**src/rtl/commit_unit_if.sv**
```systemverilog
// commit_unit_if: ROB head-entry commit bus. commit_op is 6 bits: NOP=0, ALU/imm ops 1..19, LUI=20, AUIPC=21,
// JAL=22, JALR=23, BEQ..BGEU=24..29, LB/LH/LW/LBU/LHU=30..34, SB=35, SH=36, SW=37.
interface commit_unit_if #(parameter int ROB_ID_W = 4, parameter int XLEN = 32);
  logic                commit_valid;
  logic [ROB_ID_W-1:0] commit_id;
  logic [5:0]          commit_op;
  logic [4:0]          commit_rd;
  logic [XLEN-1:0]     commit_value;
  logic [XLEN-1:0]     commit_pc;
  logic [XLEN-1:0]     commit_addr;
  logic                commit_pred;
  logic                commit_outcome;
  logic [XLEN-1:0]     commit_pred_target;
  logic                commit_ack;
  modport master (
    output commit_valid, commit_id, commit_op, commit_rd, commit_value, commit_pc,
           commit_addr, commit_pred, commit_outcome, commit_pred_target,
    input  commit_ack
  );
  modport slave (
    input  commit_valid, commit_id, commit_op, commit_rd, commit_value, commit_pc,
           commit_addr, commit_pred, commit_outcome, commit_pred_target,
    output commit_ack
  );
endinterface

```
**src/rtl/commit_unit.sv**
```systemverilog
// commit_unit: in-order retire stage (regfile write, store handshake, mispredict flush).
// Define COMMIT_STATS_EN to add the retire and flush counters.
module commit_unit #(
  parameter int ROB_ID_W = 4,
  parameter int XLEN     = 32
) (
  input  logic                clk,
  input  logic                rst,
  commit_unit_if.slave        cb,
  output logic                rf_we,
  output logic [4:0]          rf_waddr,
  output logic [XLEN-1:0]     rf_wdata,
  output logic [ROB_ID_W-1:0] rf_rob_id,
  output logic                st_req,
  output logic [XLEN-1:0]     st_addr,
  output logic [XLEN-1:0]     st_data,
  output logic [1:0]          st_size,
  input  logic                st_done,
  output logic                flush,
  output logic [XLEN-1:0]     redirect_pc,
  output logic [31:0]         cnt_commit,
  output logic [31:0]         cnt_flush
);
  localparam logic [5:0] OP_NOP = 6'd0, OP_JAL = 6'd22, OP_JALR = 6'd23, OP_BEQ = 6'd24,
                         OP_BGEU = 6'd29, OP_SB = 6'd35, OP_SH = 6'd36, OP_SW = 6'd37;
  typedef enum logic [1:0] {IDLE, STORE_WAIT, FLUSH} state_t;
  state_t state, state_nx;
  logic is_st, is_br, is_jmp, wr_rd, mis_br, mis_jmp, idle_v, mis;
  always_comb begin
    is_st = cb.commit_op >= OP_SB && cb.commit_op <= OP_SW;
    is_br = cb.commit_op >= OP_BEQ && cb.commit_op <= OP_BGEU;
    is_jmp = cb.commit_op == OP_JAL || cb.commit_op == OP_JALR;
    wr_rd = cb.commit_op != OP_NOP && !is_br && !is_st && cb.commit_rd != 5'd0;
    mis_br = cb.commit_pred != cb.commit_outcome ||
             (cb.commit_outcome && cb.commit_pred_target != cb.commit_addr);
    mis_jmp = !cb.commit_pred || cb.commit_pred_target != cb.commit_addr;
    idle_v = state == IDLE && cb.commit_valid;
    mis = idle_v && (is_br ? mis_br : is_jmp && mis_jmp);
    cb.commit_ack = state == STORE_WAIT ? cb.commit_valid && st_done : idle_v && !is_st && !mis;
    // A non-store head in IDLE either acks or mispredicts; both write rd.
    rf_we = idle_v && !is_st && wr_rd;
    rf_waddr = rf_we ? cb.commit_rd : 5'd0;
    rf_wdata = rf_we ? cb.commit_value : '0;
    rf_rob_id = rf_we ? cb.commit_id : '0;
    state_nx = state == FLUSH ? IDLE :
               state == STORE_WAIT ? (st_done ? IDLE : STORE_WAIT) :
               idle_v && is_st ? STORE_WAIT : mis ? FLUSH : IDLE;
  end
  always_ff @(posedge clk or negedge rst)
    if (!rst) state <= IDLE;
    else state <= state_nx;
  always_ff @(posedge clk or negedge rst)
    if (!rst) begin
      st_req <= 1'b0;
      st_addr <= '0;
      st_data <= '0;
      st_size <= 2'd0;
      flush <= 1'b0;
      redirect_pc <= '0;
    end else begin
      flush <= mis;
      if (idle_v && is_st) begin
        st_req <= 1'b1;
        st_addr <= cb.commit_addr;
        st_data <= cb.commit_value;
        st_size <= 2'(cb.commit_op - OP_SB);
      end else if (state == STORE_WAIT && st_done) st_req <= 1'b0;
      if (mis) redirect_pc <= is_jmp || cb.commit_outcome ? cb.commit_addr : cb.commit_pc + XLEN'(4);
    end
`ifdef COMMIT_STATS_EN
  always_ff @(posedge clk or negedge rst)
    if (!rst) begin
      cnt_commit <= '0;
      cnt_flush <= '0;
    end else begin
      cnt_commit <= cnt_commit + 32'(cb.commit_ack);
      cnt_flush <= cnt_flush + 32'(flush);
    end
`else
  assign cnt_commit = '0;
  assign cnt_flush = '0;
`endif
endmodule

```
**src/flat_wrapper.sv**
```systemverilog
// flat-port wrapper written by rule: the top's interface ports become plain ports
module commit_unit_flat 
#(
  parameter int ROB_ID_W = 4,
  parameter int XLEN     = 32
)
  (clk, rst, rf_we, rf_waddr, rf_wdata, rf_rob_id, st_req, st_addr, st_data, st_size, st_done, flush, redirect_pc, cnt_commit, cnt_flush, cb_commit_valid, cb_commit_id, cb_commit_op, cb_commit_rd, cb_commit_value, cb_commit_pc, cb_commit_addr, cb_commit_pred, cb_commit_outcome, cb_commit_pred_target, cb_commit_ack);
  commit_unit_if #(.ROB_ID_W(ROB_ID_W), .XLEN(XLEN)) cb_i ();
  input  logic clk;
  input  logic rst;
  output logic rf_we;
  output logic [4:0] rf_waddr;
  output logic [XLEN-1:0] rf_wdata;
  output logic [ROB_ID_W-1:0] rf_rob_id;
  output logic st_req;
  output logic [XLEN-1:0] st_addr;
  output logic [XLEN-1:0] st_data;
  output logic [1:0] st_size;
  input  logic st_done;
  output logic flush;
  output logic [XLEN-1:0] redirect_pc;
  output logic [31:0] cnt_commit;
  output logic [31:0] cnt_flush;
  input wire logic [$bits(cb_i.commit_valid)-1:0] cb_commit_valid;
  input wire logic [$bits(cb_i.commit_id)-1:0] cb_commit_id;
  input wire logic [$bits(cb_i.commit_op)-1:0] cb_commit_op;
  input wire logic [$bits(cb_i.commit_rd)-1:0] cb_commit_rd;
  input wire logic [$bits(cb_i.commit_value)-1:0] cb_commit_value;
  input wire logic [$bits(cb_i.commit_pc)-1:0] cb_commit_pc;
  input wire logic [$bits(cb_i.commit_addr)-1:0] cb_commit_addr;
  input wire logic [$bits(cb_i.commit_pred)-1:0] cb_commit_pred;
  input wire logic [$bits(cb_i.commit_outcome)-1:0] cb_commit_outcome;
  input wire logic [$bits(cb_i.commit_pred_target)-1:0] cb_commit_pred_target;
  output wire logic [$bits(cb_i.commit_ack)-1:0] cb_commit_ack;
  assign cb_i.commit_valid = cb_commit_valid;
  assign cb_i.commit_id = cb_commit_id;
  assign cb_i.commit_op = cb_commit_op;
  assign cb_i.commit_rd = cb_commit_rd;
  assign cb_i.commit_value = cb_commit_value;
  assign cb_i.commit_pc = cb_commit_pc;
  assign cb_i.commit_addr = cb_commit_addr;
  assign cb_i.commit_pred = cb_commit_pred;
  assign cb_i.commit_outcome = cb_commit_outcome;
  assign cb_i.commit_pred_target = cb_commit_pred_target;
  assign cb_commit_ack = cb_i.commit_ack;
  commit_unit #(.ROB_ID_W(ROB_ID_W), .XLEN(XLEN)) u_core (.clk(clk), .rst(rst), .cb(cb_i), .rf_we(rf_we), .rf_waddr(rf_waddr), .rf_wdata(rf_wdata), .rf_rob_id(rf_rob_id), .st_req(st_req), .st_addr(st_addr), .st_data(st_data), .st_size(st_size), .st_done(st_done), .flush(flush), .redirect_pc(redirect_pc), .cnt_commit(cnt_commit), .cnt_flush(cnt_flush));
endmodule
```
**config.mk**
```make
export PLATFORM = asap7
export DESIGN_NAME = commit_unit_flat
export DESIGN_NICKNAME = d
export VERILOG_FILES = /design/src/rtl/commit_unit_if.sv /design/src/rtl/commit_unit.sv /design/src/flat_wrapper.sv
export SDC_FILE = /design/constraint.sdc
export NUM_CORES = 1
export LEC_CHECK = 0
export ABC_AREA = 1
export BUFFER_PORTS_ARGS = -buffer_cell BUFx3_ASAP7_75t_R
export CAP_MARGIN = 20
export CORE_MARGIN = 2.5
export CORE_UTILIZATION = 46
export CORNER = BC
export DETAILED_ROUTE_END_ITERATION = 10
export PLACE_DENSITY = 0.82
export SETUP_SLACK_MARGIN = 5.0
export SLEW_MARGIN = 20
export SYNTH_ARGS = -nofsm -noshare
export SYNTH_HDL_FRONTEND = slang
export SYNTH_SLANG_ARGS = --single-unit
```
**constraint.sdc**
```tcl
# times in ps, capacitances in fF
create_clock -name clk -period 210 [get_ports clk]
set_input_delay 21 -clock clk [delete_from_list [all_inputs] [get_ports clk]]
set_output_delay 21 -clock clk [all_outputs]
set_load 2 [all_outputs]
```
# [After elaboration in Yosys (flattened, before gate mapping)]
# Cells that the tools add are included.
[word_totals] in_bits=149 wordCells=59 ff_bits=102
[classes] eq_ne=6 n_mux=13 reduce_logical=27 n_lt_le_gt_ge=4 n_addsub=2
[ops] operator="2-to-1 mux 32 bit" count=2
[ops] operator="adder 32 x 3 -> 32 bit, second input constant" count=1
[ops] operator="!= test 32 bit" count=1
[ops] operator="logical AND 1 bit" count=15
[ops] operator="== test 6 x 5 -> 1 bit, second input constant" count=2
[ops] operator="2-to-1 mux 2 bit" count=4
[ops] operator=">= comparator 6 x 5 -> 1 bit, second input constant" count=1
[ops] operator=">= comparator 6 bit, second input constant" count=1
[ops] operator="less-or-equal comparator 6 x 5 -> 1 bit, second input constant" count=1
[ops] operator="less-or-equal comparator 6 bit, second input constant" count=1
[ops] operator="nonzero test 6 bit" count=1
[ops] operator="2-to-1 mux 1 bit" count=5
[ops] operator="2-to-1 mux 5 bit" count=1
[ops] operator="nonzero test 5 bit" count=1
[ops] operator="zero test 1 bit" count=4
[ops] operator="logical OR 1 bit" count=4
[ops] operator="2-to-1 mux 4 bit" count=1
[ops] operator="== test 2 x 1 -> 1 bit, second input constant" count=1
[ops] operator="== test 2 bit, second input constant" count=1
[ops] operator="zero test 2 bit" count=1
[ops] operator="nonzero test 2 bit" count=1
[ops] operator="subtractor 2 bit, second input constant" count=1
[ops] operator="!= test 1 bit" count=1

# [Longest topological paths before layout]
# Gate-level depths: netlist of run 1.
[logic_depth] word_depth=9 ltp_mapped=13

# [Least setup slack after synthesis of run 1]
# No wires, ideal clock.
[synth_timing] path_type="register to output" start="register, netlist name u_core.flush" end="output port rf_rob_id[0]" arrival_ps=194.3 path_stages_with_launch=8 n_path_buf=2 setup_slack_ps=-5.3 cell_sequence="DFFASRHQNx1 -> AND3x1 -> BUFx6f -> INVx1 -> NOR2x1 -> AND3x1 -> BUFx2 -> AND3x1"
[synth_rtl] item="end: declaration" line="flat_wrapper.sv:14" text="output logic [ROB_ID_W-1:0] rf_rob_id;"

# [Final worst setup path of run 1]
[layout_timing] start="register u_core.state[0]" end="output port rf_wdata[12]"
[layout_between] elab_chain_len=5
[layout_rtl] item="start: declaration" line="commit_unit.sv:27" text="state_t state, state_nx;"
[layout_rtl] item="start signal: assignment" line="commit_unit.sv:51" text="else state <= state_nx;"
[layout_rtl] item="zero test 2 bit" line="commit_unit.sv:37" text="idle_v = state == IDLE && cb.commit_valid;"
[layout_rtl] item="logical AND 1 bit" line="commit_unit.sv:37"
[layout_rtl] item="logical AND 1 bit (2 in a row)" line="commit_unit.sv:41" text="rf_we = idle_v && !is_st && wr_rd;"
[layout_rtl] item="2-to-1 mux 32 bit" line="commit_unit.sv:43" text="rf_wdata = rf_we ? cb.commit_value : '0;"
[layout_rtl] item="end: declaration" line="flat_wrapper.sv:13" text="output logic [XLEN-1:0] rf_wdata;"
# Every way passes these cells.

==> flow_metrics.tcl, run 1 <==
set metrics [dict create \
    setup_violations 42 \
    power_density_nw_per_um2 18600 \
    ant_nets 0 \
    leakagePower_uw 0.0867 \
    status "finished, violations left" \
    place.gp.congestion 0.553 \
    drtIter0Drc 180 \
    num-fill-cells 1245 \
    ys_ff_latch 101 \
    clock-root-buffer "BUFx4" \
    rrSetupSlack_ps 12 \
    dieArea_um2 426 \
    worst_pin_slew_ps 114 \
    worstPathArrival_ps 224 \
    cts_buffer_depth 2 \
    cap_violations 0 \
    chipHeight_um 20.6 \
    worst_clock_skew_ps 5.53 \
    ios 356 \
    setup_slack_ps -35.1 \
    start_util 0.470 \
    viasPerCell 6.14 \
    end_kind "output pin" \
    hold_path_end "u_core.redirect_pc[15]$_DFFE_PN0P_" \
    hold_path_class "input pin to register" \
    grt_pass1_wl_um 5580 \
    yosysSeqAreaShare 0.340 \
    antenna_cells 0 \
    top_layer "M7" \
    synthDistinctLibCells 39 \
    min-delay-start "cb_commit_addr[15]" \
    drive_gt1_frac 0.400 \
    violations "negative setup slack" \
    dieWidth_um 20.6 \
    r2r_start "u_core.state[0]$_DFF_PN0_" \
    multi_input_area_um2 57.8 \
    hold_viol_final 0 \
    crit_path_max_fanout 5 \
    route.detailed.drc 0 \
    r2r-end "u_core.st_data[2]$_DFFE_PN0P_" \
    wl_per_cell_um 2.37 \
    fin_nets 1658 \
    regArea_um2 38.3 \
    ys_warn_count 1 \
    route.m4.wl_um 668 \
    synth_area_leaders "DFFASRHQNx1 34%, NOR2x1 10%, OAI21x1 7.0%" \
    dr_wl_m3_um 1660 \
    required_ps 189 \
    synth.avg_cell_area_um2 0.119 \
    wl_um 3850 \
    grt_pass1_vias 9400 \
    clock-sinks 101 \
    track_usage 0.104 \
    drv_slew 0 \
    syn_area_um2 113 \
    period_needed_ps 245 \
    reg2regPathDepth 7 \
    syn_inst 942 \
    wl_m2_um 1230 \
    cts_buffers 9 \
    cts_tree "built" \
    instances_no_fill 1628 \
    yosys.area.top_type "DFFASRHQNx1" \
    dp.cells 1446 \
    num_vias 10000 \
    area_delta_synth_final_pct 41.2 \
    synth_top_area_share 0.340 \
    port_buffers 291 \
    fin_setup_tns_ps -1362 \
    period_share 1.17 \
    dr.pass1.iters 4 \
    cts_htree_levels 3 \
    rows 57 \
    rsz0062_at_grt "true" \
    dpl.hpwl_um 3050 \
    critPathKind "register to output pin" \
    ir_drop_v 0.00671 \
    insertion_delay_ps 52 \
    grt_max_degree 48 \
    grt-ovfl-total 0 \
    max_clock_freq_mhz 4080 \
    maxSlewHeadroom 0.643 \
    critPathLaunchType "register" \
    whs_path_depth 4 \
    core_um2 239 \
    clk_pin_slew_worst_paths_ps 26 \
]
## worst max-delay path, stage by stage, from the launching register on
cell and delay (ps):
DFFASRHQNx1 48, AND3x4 25, INVx4 6, NOR2x2 10, AND3x4 25, BUFx4f 18
AND3x1 19, BUFx3 15
## how the worst max path moves through the flow
stage               cells after the start  slack [ps]            to                 startpoint
floorplan                               7           6  rf_wdata[26]     u_core.flush$_DFF_PN0_
global placement                        9           4   rf_wdata[2]            cb_commit_op[1]
detailed placement                      9         0.9  rf_wdata[31]            cb_commit_op[1]
CTS                                     7         -30  rf_wdata[31]     u_core.flush$_DFF_PN0_
global route                            7         -43  rf_wdata[19]     u_core.flush$_DFF_PN0_
finish                                  7         -35  rf_wdata[12]  u_core.state[0]$_DFF_PN0_
## cells in the mapped netlist, drive strengths merged
cell,number
AOI22,6
OR5,2
DFFASRHQN,101
OA21,12
OR3,2
AO21,87
OR2,1
AND2,30
NAND2,69
AND3,58
XOR2,18
NOR3,8
AO32,1
TIELO,1
TIEHI,1
AO22,1
INV,179
XNOR2,12
AOI21,14
OAI22,5
OAI21,68
BUF,105
NAND3,19
NOR2,134
AND4,5
OR4,3
## area by class of cell
class / count / area share
inverters: 179 / 0.0508
tie cells: 165 / 0.0454
repair buffers: 497 / 0.267
clock inverters: 4 / 0.00229
well taps: 114 / 0.0209
multi-input cells: 556 / 0.364
flip-flops and latches: 101 / 0.241
clock buffers: 12 / 0.00844
## cell families after synthesis
logic type / share of synthesized area
compound gates: 0.180
xor+xnor: 0.0444
buf+inv: 0.150
flops: 0.340
simple gates: 0.284
other cells: 0.000778
## stage by stage
stage                     utilization  cell area [um2]  total power [uW]  setup WS, ps  hold WS [ps]
after floorplan                     -              120              1890          6.44          4.10
after global placement          0.602              144              2450          3.93          24.5
after detailed placement        0.602              144              2460         0.865          24.4
after CTS                       0.660              158              2950         -29.9         0.193
after global routing            0.664              159              3060         -42.6         0.142
final                           0.664              159              2950         -35.1         0.752
## power by group
group          internal (uW)  leakage [uW]  switching, uW  total [uW]
clock network            165       0.00131            254         419
logic                    751        0.0737            739        1490
registers                917        0.0117            125        1040
## layout by cell type (no fill, tap or decap), drive strengths merged, types with 14 or more instances in the layout
cell type  instances
AO21              87
XOR2              18
DFFASRHQN        101
NAND3             19
TIEHI            101
TIELO             64
BUF              509
NOR2             134
OAI21             68
INV              183
AND3              59
AOI21             14
NAND2             69
AND2              30
## timing repair
action                                  4_1_cts  5_1_grt
gates resized for setup                      20        4
endpoints found under the setup margin       42       51
gates cloned                                  6        0
hold buffers                                148        2
endpoints found under the hold margin       110        2
pin swaps                                     8       11
setup buffers                                 2       10
## registers in the layout, indices dropped and copies added (netlist names)
signal and flops:
u_core.redirect_pc 32, u_core.st_size 2, u_core.st_data 32, u_core.state 1, u_core.st_req 1, u_core.flush 1
u_core.st_addr 32
## metal layers
layer,up-vias,GRT usage
M1,3811,-
M2,5116,0.210
M3,875,0.193
M4,192,0.0629
M5,6,0.0480
M6,4,0
M7,-,0
Power figures use the tool's default switching activity.
==> run 2: changes to the inputs <==
Settings changed: ABC_AREA 1 to not set, CORE_UTILIZATION 46 to 45.
==> flow_metrics.tcl, run 2 <==
set metrics [dict create \
    route.detailed.drc 0 \
    ios 356 \
    dieArea_um2 413 \
    yosys.area.top_type "DFFASRHQNx1" \
    drive_gt1_frac 0.497 \
    chipHeight_um 20.3 \
    leakagePower_uw 0.0896 \
    final_cell_mix "289 x BUFx3, 115 x INVx1, 106 x AO21x1" \
    crit_top_cell "BUFx6f" \
    period_needed_ps 252 \
    period_share 1.20 \
    fin_nets 1439 \
    synth.avg_cell_area_um2 0.132 \
    finalInstanceArea_um2 152 \
    clk_pin_slew_worst_paths_ps 25 \
    synth_most_common_cell "INVx1" \
    start_util 0.458 \
    yosysSeqAreaShare 0.362 \
    power_density_nw_per_um2 17300 \
    grt_pass1_vias 8683 \
    hold_viol_final 0 \
    violations "negative setup slack" \
    instances_no_fill 1407 \
    cts_buffers 9 \
    synth_area_leaders "DFFASRHQNx1 36%, AO21x1 8.8%, AND3x1 6.8%" \
    insertion_delay_ps 49 \
    worst_pin_slew_ps 104 \
    track_usage 0.104 \
    crit_chain "AND3x4, INVx4, AOI211x1, OA21x2, BUFx6f, AND2x4, BUFx6f" \
    ys_warn_count 1 \
    grt_pass1_wl_um 5260 \
    crit_path_max_fanout 8 \
    placed_area_um2 139 \
    syn_inst 801 \
    drtIter0Drc 273 \
    core_um2 231 \
    grt_max_degree 72 \
    worst_clock_skew_ps 2.85 \
    clock-sinks 101 \
    clock-root-buffer "BUFx4" \
    critPathKind "register to output pin" \
    critPathSlowestCell "DFFASRHQNx1" \
    reg_top3 "u_core.redirect_pc x32, u_core.st_addr x32, u_core.st_data x32" \
    max_stage_delay_ps 49 \
    path_buf_inv 3 \
    synthArstFlopShare 1.00 \
    syn_area_um2 106 \
    layout_commonest_cell "BUFx3" \
    dr.pass1.iters 4 \
    synthDistinctLibCells 43 \
    cts_htree_levels 3 \
    synthFlopType "DFFASRHQNx1" \
    cts_tree "built" \
    ant_nets 0 \
    worstPathArrival_ps 231 \
    fin_total_pwr_uw 2630 \
    ys_ff_latch 101 \
    rsz0062_at_grt "true" \
    critPathLaunchType "register" \
    place.gp.congestion 0.590 \
    rows 56 \
    num_vias 9442 \
    setup_slack_ps -41.6 \
    viasPerCell 6.71 \
    dp.cells 1315 \
    cpLargestDelayFamily "flip-flops" \
    cts_buffer_depth 2 \
    worst_hold_slack_ps 2.87 \
    grt-ovfl-total 0 \
    wl_um 3800 \
    area_delta_synth_final_pct 43.8 \
    status "finished, violations left" \
    dpl.hpwl_um 2990 \
    synth_top_area_share 0.362 \
    pre_cts_slack_ps -6.81 \
    maxSlewHeadroom 0.675 \
    drv_slew 0 \
    cap_violations 0 \
    required_ps 189 \
    max_clock_freq_mhz 3970 \
    setup_violations 42 \
    synth_top_cells_by_count "116 x INVx1, 106 x AO21x1, 101 x DFFASRHQNx1" \
    dieWidth_um 20.3 \
    hold_path_class "input pin to register" \
    wl_per_cell_um 2.70 \
    end_kind "output pin" \
    antenna_cells 0 \
    port_buffers 291 \
    ir_drop_v 0.00622 \
]
## run 2: per-stage QoR
stage	TNS, ps	utilization
2_1_floorplan	0	-
6_report	-1381	0.658
3_3_place_gp	-8.47	0.601
4_1_cts	-1444	0.643
3_5_place_dp	-35.4	0.601
5_1_grt	-1657	0.658
## run 2: what timing repair did
| item | in CTS | in global routing |
|---|---|---|
| hold buffers | 62 | 6 |
| gates resized for setup | 76 | 73 |
| hold endpoints to repair | 100 | 6 |
| setup endpoints to repair | 43 | 64 |
| cloned | 3 | 0 |
| setup buffers | 3 | 2 |
| pin swaps | 31 | 33 |
## run 2: layout make-up
type,instances,area (um2)
repair buffers,428,41.0
fillers,1147,79.0
well taps,112,3.27
clock inverters,4,0.583
tie cells,165,7.22
flip-flops and latches,101,38.3
clock buffers,12,1.24
multi-input cells,467,55.2
inverters,118,5.25
## run 2: worst register-to-register path, delay by kind of cell (launching register included)
family,cells,stage delay (ps)
flip-flops,1,49
buffers and inverters,4,61
AO/OA/AOI/OAI,2,54
AND/OR/NAND/NOR,1,28
## run 2: cell families after synthesis
family	synth area share
simple gates	0.181
other cells	0.000827
xor+xnor	0.107
compound gates	0.215
flops	0.362
buf+inv	0.135
## run 2: path summary, 6_finish.rpt
kind	start	to	slack, ps	cells after the start
worst max-delay path	u_core.flush$_DFF_PN0_	rf_wdata[7]	-42	7
worst min-delay path	cb_commit_addr[15]	u_core.st_addr[15]$_DFFE_PN0P_	3	4
worst max register to register	u_core.flush$_DFF_PN0_	u_core.redirect_pc[21]$_DFFE_PN0P_	7	7
worst min register to register	u_core.st_req$_DFFE_PN0P_	u_core.st_req$_DFFE_PN0P_	39	1
max in group asynchronous	rst	u_core.st_addr[1]$_DFFE_PN0P_	126	5
min in group asynchronous	rst	u_core.redirect_pc[28]$_DFFE_PN0P_	11	4
## run 2: power by group
part	switching, uW	internal (uW)
Clock	255	151
Sequential	61.9	835
Combinational	607	723
## run 2: routing by layer
| metal | vias up | wire length [um] | global-route usage |
|---|---|---|---|
| M7 | - | 0 | 0 |
| M6 | 0 | 0 | 0 |
| M5 | 0 | 259 | 0.0425 |
| M4 | 187 | 733 | 0.0795 |
| M3 | 877 | 1700 | 0.194 |
| M2 | 4991 | 1110 | 0.196 |
| M1 | 3387 | - | - |
==> run 3: changes to the inputs <==
Settings changed: CELL_PAD_IN_SITES_DETAIL_PLACEMENT set to 1, CELL_PAD_IN_SITES_GLOBAL_PLACEMENT set to 1, CORE_UTILIZATION 45 to 34.
==> flow_metrics.tcl, run 3 (synthesized netlist as in run 2, its figures left out) <==
set metrics [dict create \
    reg_top3 "u_core.redirect_pc x32, u_core.st_addr x32, u_core.st_data x32" \
    cts_tree "built" \
    whs_path_depth 4 \
    place.gp.congestion 0.571 \
    drv_slew 0 \
    leakagePower_uw 0.0941 \
    viasPerCell 6.62 \
    rows 64 \
    power_density_nw_per_um2 17200 \
    dpl.hpwl_um 3400 \
    cts_htree_levels 3 \
    setup_violations 48 \
    wl_m2_um 1420 \
    placed_area_um2 142 \
    num_vias 9727 \
    route.m4.wl_um 763 \
    cts_buffer_depth 2 \
    rrSetupSlack_ps -2 \
    hold_path_class "input pin to register" \
    worst_clock_skew_ps 3.52 \
    drtIter0Drc 161 \
    dieWidth_um 22.6 \
    period_share 1.18 \
    max_clock_freq_mhz 4030 \
    clk_pin_slew_worst_paths_ps 25 \
    dieArea_um2 512 \
    ant_nets 0 \
    end_kind "output pin" \
    fin_util 0.519 \
    layout_commonest_cell "BUFx3" \
    wl_per_cell_um 3.02 \
    clock-sinks 101 \
    drive_gt1_frac 0.515 \
    area_delta_synth_final_pct 48.9 \
    critPathLaunchType "register" \
    r2r-end "u_core.st_data[3]$_DFFE_PN0P_" \
    grt_max_degree 72 \
    required_ps 189 \
    final_cell_mix "301 x BUFx3, 115 x INVx1, 106 x AO21x1" \
    rsz0062_at_grt "true" \
    port_buffers 291 \
    hold_viol_final 0 \
    dr.pass1.iters 4 \
    chipHeight_um 22.6 \
    violations "negative setup slack" \
    maxSlewHeadroom 0.741 \
    crit_path_max_fanout 6 \
    worst_pin_slew_ps 82.8 \
    fin_nets 1486 \
    critPathKind "register to output pin" \
    min-delay-start "cb_commit_addr[1]" \
    worstPathArrival_ps 227 \
    clock-root-buffer "BUFx4" \
    route.detailed.drc 0 \
    period_needed_ps 248 \
    antenna_cells 0 \
    start_util 0.349 \
    grt_pass1_wl_um 6190 \
    cap_violations 0 \
    setup_slack_ps -38.1 \
    insertion_delay_ps 51 \
    hold_path_end "u_core.st_addr[1]$_DFFE_PN0P_" \
    cts_buffers 9 \
    worst_hold_slack_ps 1.93 \
    core_um2 303 \
    wl_um 4440 \
    track_usage 0.100 \
    ios 356 \
    reg2regPathDepth 6 \
    finalInstanceArea_um2 157 \
    status "finished, violations left" \
    dr_wl_m3_um 1900 \
    ir_drop_v 0.00386 \
    grt-ovfl-total 0 \
    r2r_start "u_core.flush$_DFF_PN0_" \
    grt_pass1_vias 9407 \
]
## run 3: routing by layer
| layer | vias to the layer above | GRT usage |
|---|---|---|
| M7 | - | 0 |
| M6 | 2 | 0 |
| M5 | 2 | 0.0483 |
| M4 | 187 | 0.0706 |
| M3 | 797 | 0.186 |
| M2 | 5259 | 0.190 |
| M1 | 3480 | - |
## run 3: worst max-delay path by stage
stage	slack (ps)	startpoint	cells past startpoint	end
6_report	-38	u_core.flush$_DFF_PN0_	7	rf_wdata[2]
4_1_cts	-42	u_core.flush$_DFF_PN0_	7	rf_wdata[19]
5_1_grt	-49	u_core.flush$_DFF_PN0_	7	rf_wdata[11]
2_1_floorplan	4	u_core.flush$_DFF_PN0_	8	rf_wdata[10]
3_3_place_gp	-9	cb_commit_addr[5]	9	cb_commit_ack
3_5_place_dp	-13	cb_commit_addr[5]	9	cb_commit_ack
## run 3: stage by stage
| step | setup TNS, ps | std cells | setup slack (ps) | power, uW |
|---|---|---|---|---|
| 3_3_place_gp | -35.8 | 1358 | -9.49 | 2160 |
| 4_1_cts | -1506 | 1466 | -41.7 | 2690 |
| 5_1_grt | -2050 | 1470 | -48.5 | 2800 |
| 3_5_place_dp | -105 | 1358 | -12.8 | 2180 |
| 6_report | -1338 | 1470 | -38.1 | 2700 |
| 2_1_floorplan | 0 | 964 | 3.89 | 1630 |
## run 3: layout make-up
class / count / area (um2)
Sequential cell: 101 / 38.3
Tap cell: 128 / 3.73
Inverter: 118 / 5.25
Tie cell: 165 / 7.22
Timing Repair Buffer: 475 / 45.5
Multi-Input combinational cell: 467 / 55.4
Fill cell: 2152 / 146
Clock buffer: 10 / 1.09
Clock inverter: 6 / 0.860
## run 3: worst max-delay path, cell delays in order (launching register included)
cell	delay [ps]
DFFASRHQNx1	49
AND3x4	24
INVx4	5
AOI211x1	12
OA21x2	30
BUFx6f	20
AND2x4	16
BUFx6f	11
## run 3: timing repair
item                                    4_1_cts  5_1_grt
pin swaps                                    45       27
setup buffers                                 4        2
endpoints found under the setup margin       43       65
hold endpoints to repair                     84        1
resized for setup                           123       43
hold buffers                                 93        1
gates cloned                                  3        1
## run 3: report_power, final
group          leakage, uW  switching [uW]  internal [uW]
Clock              0.00136             288            152
Combinational       0.0813             622            745
Sequential          0.0114            64.2            835
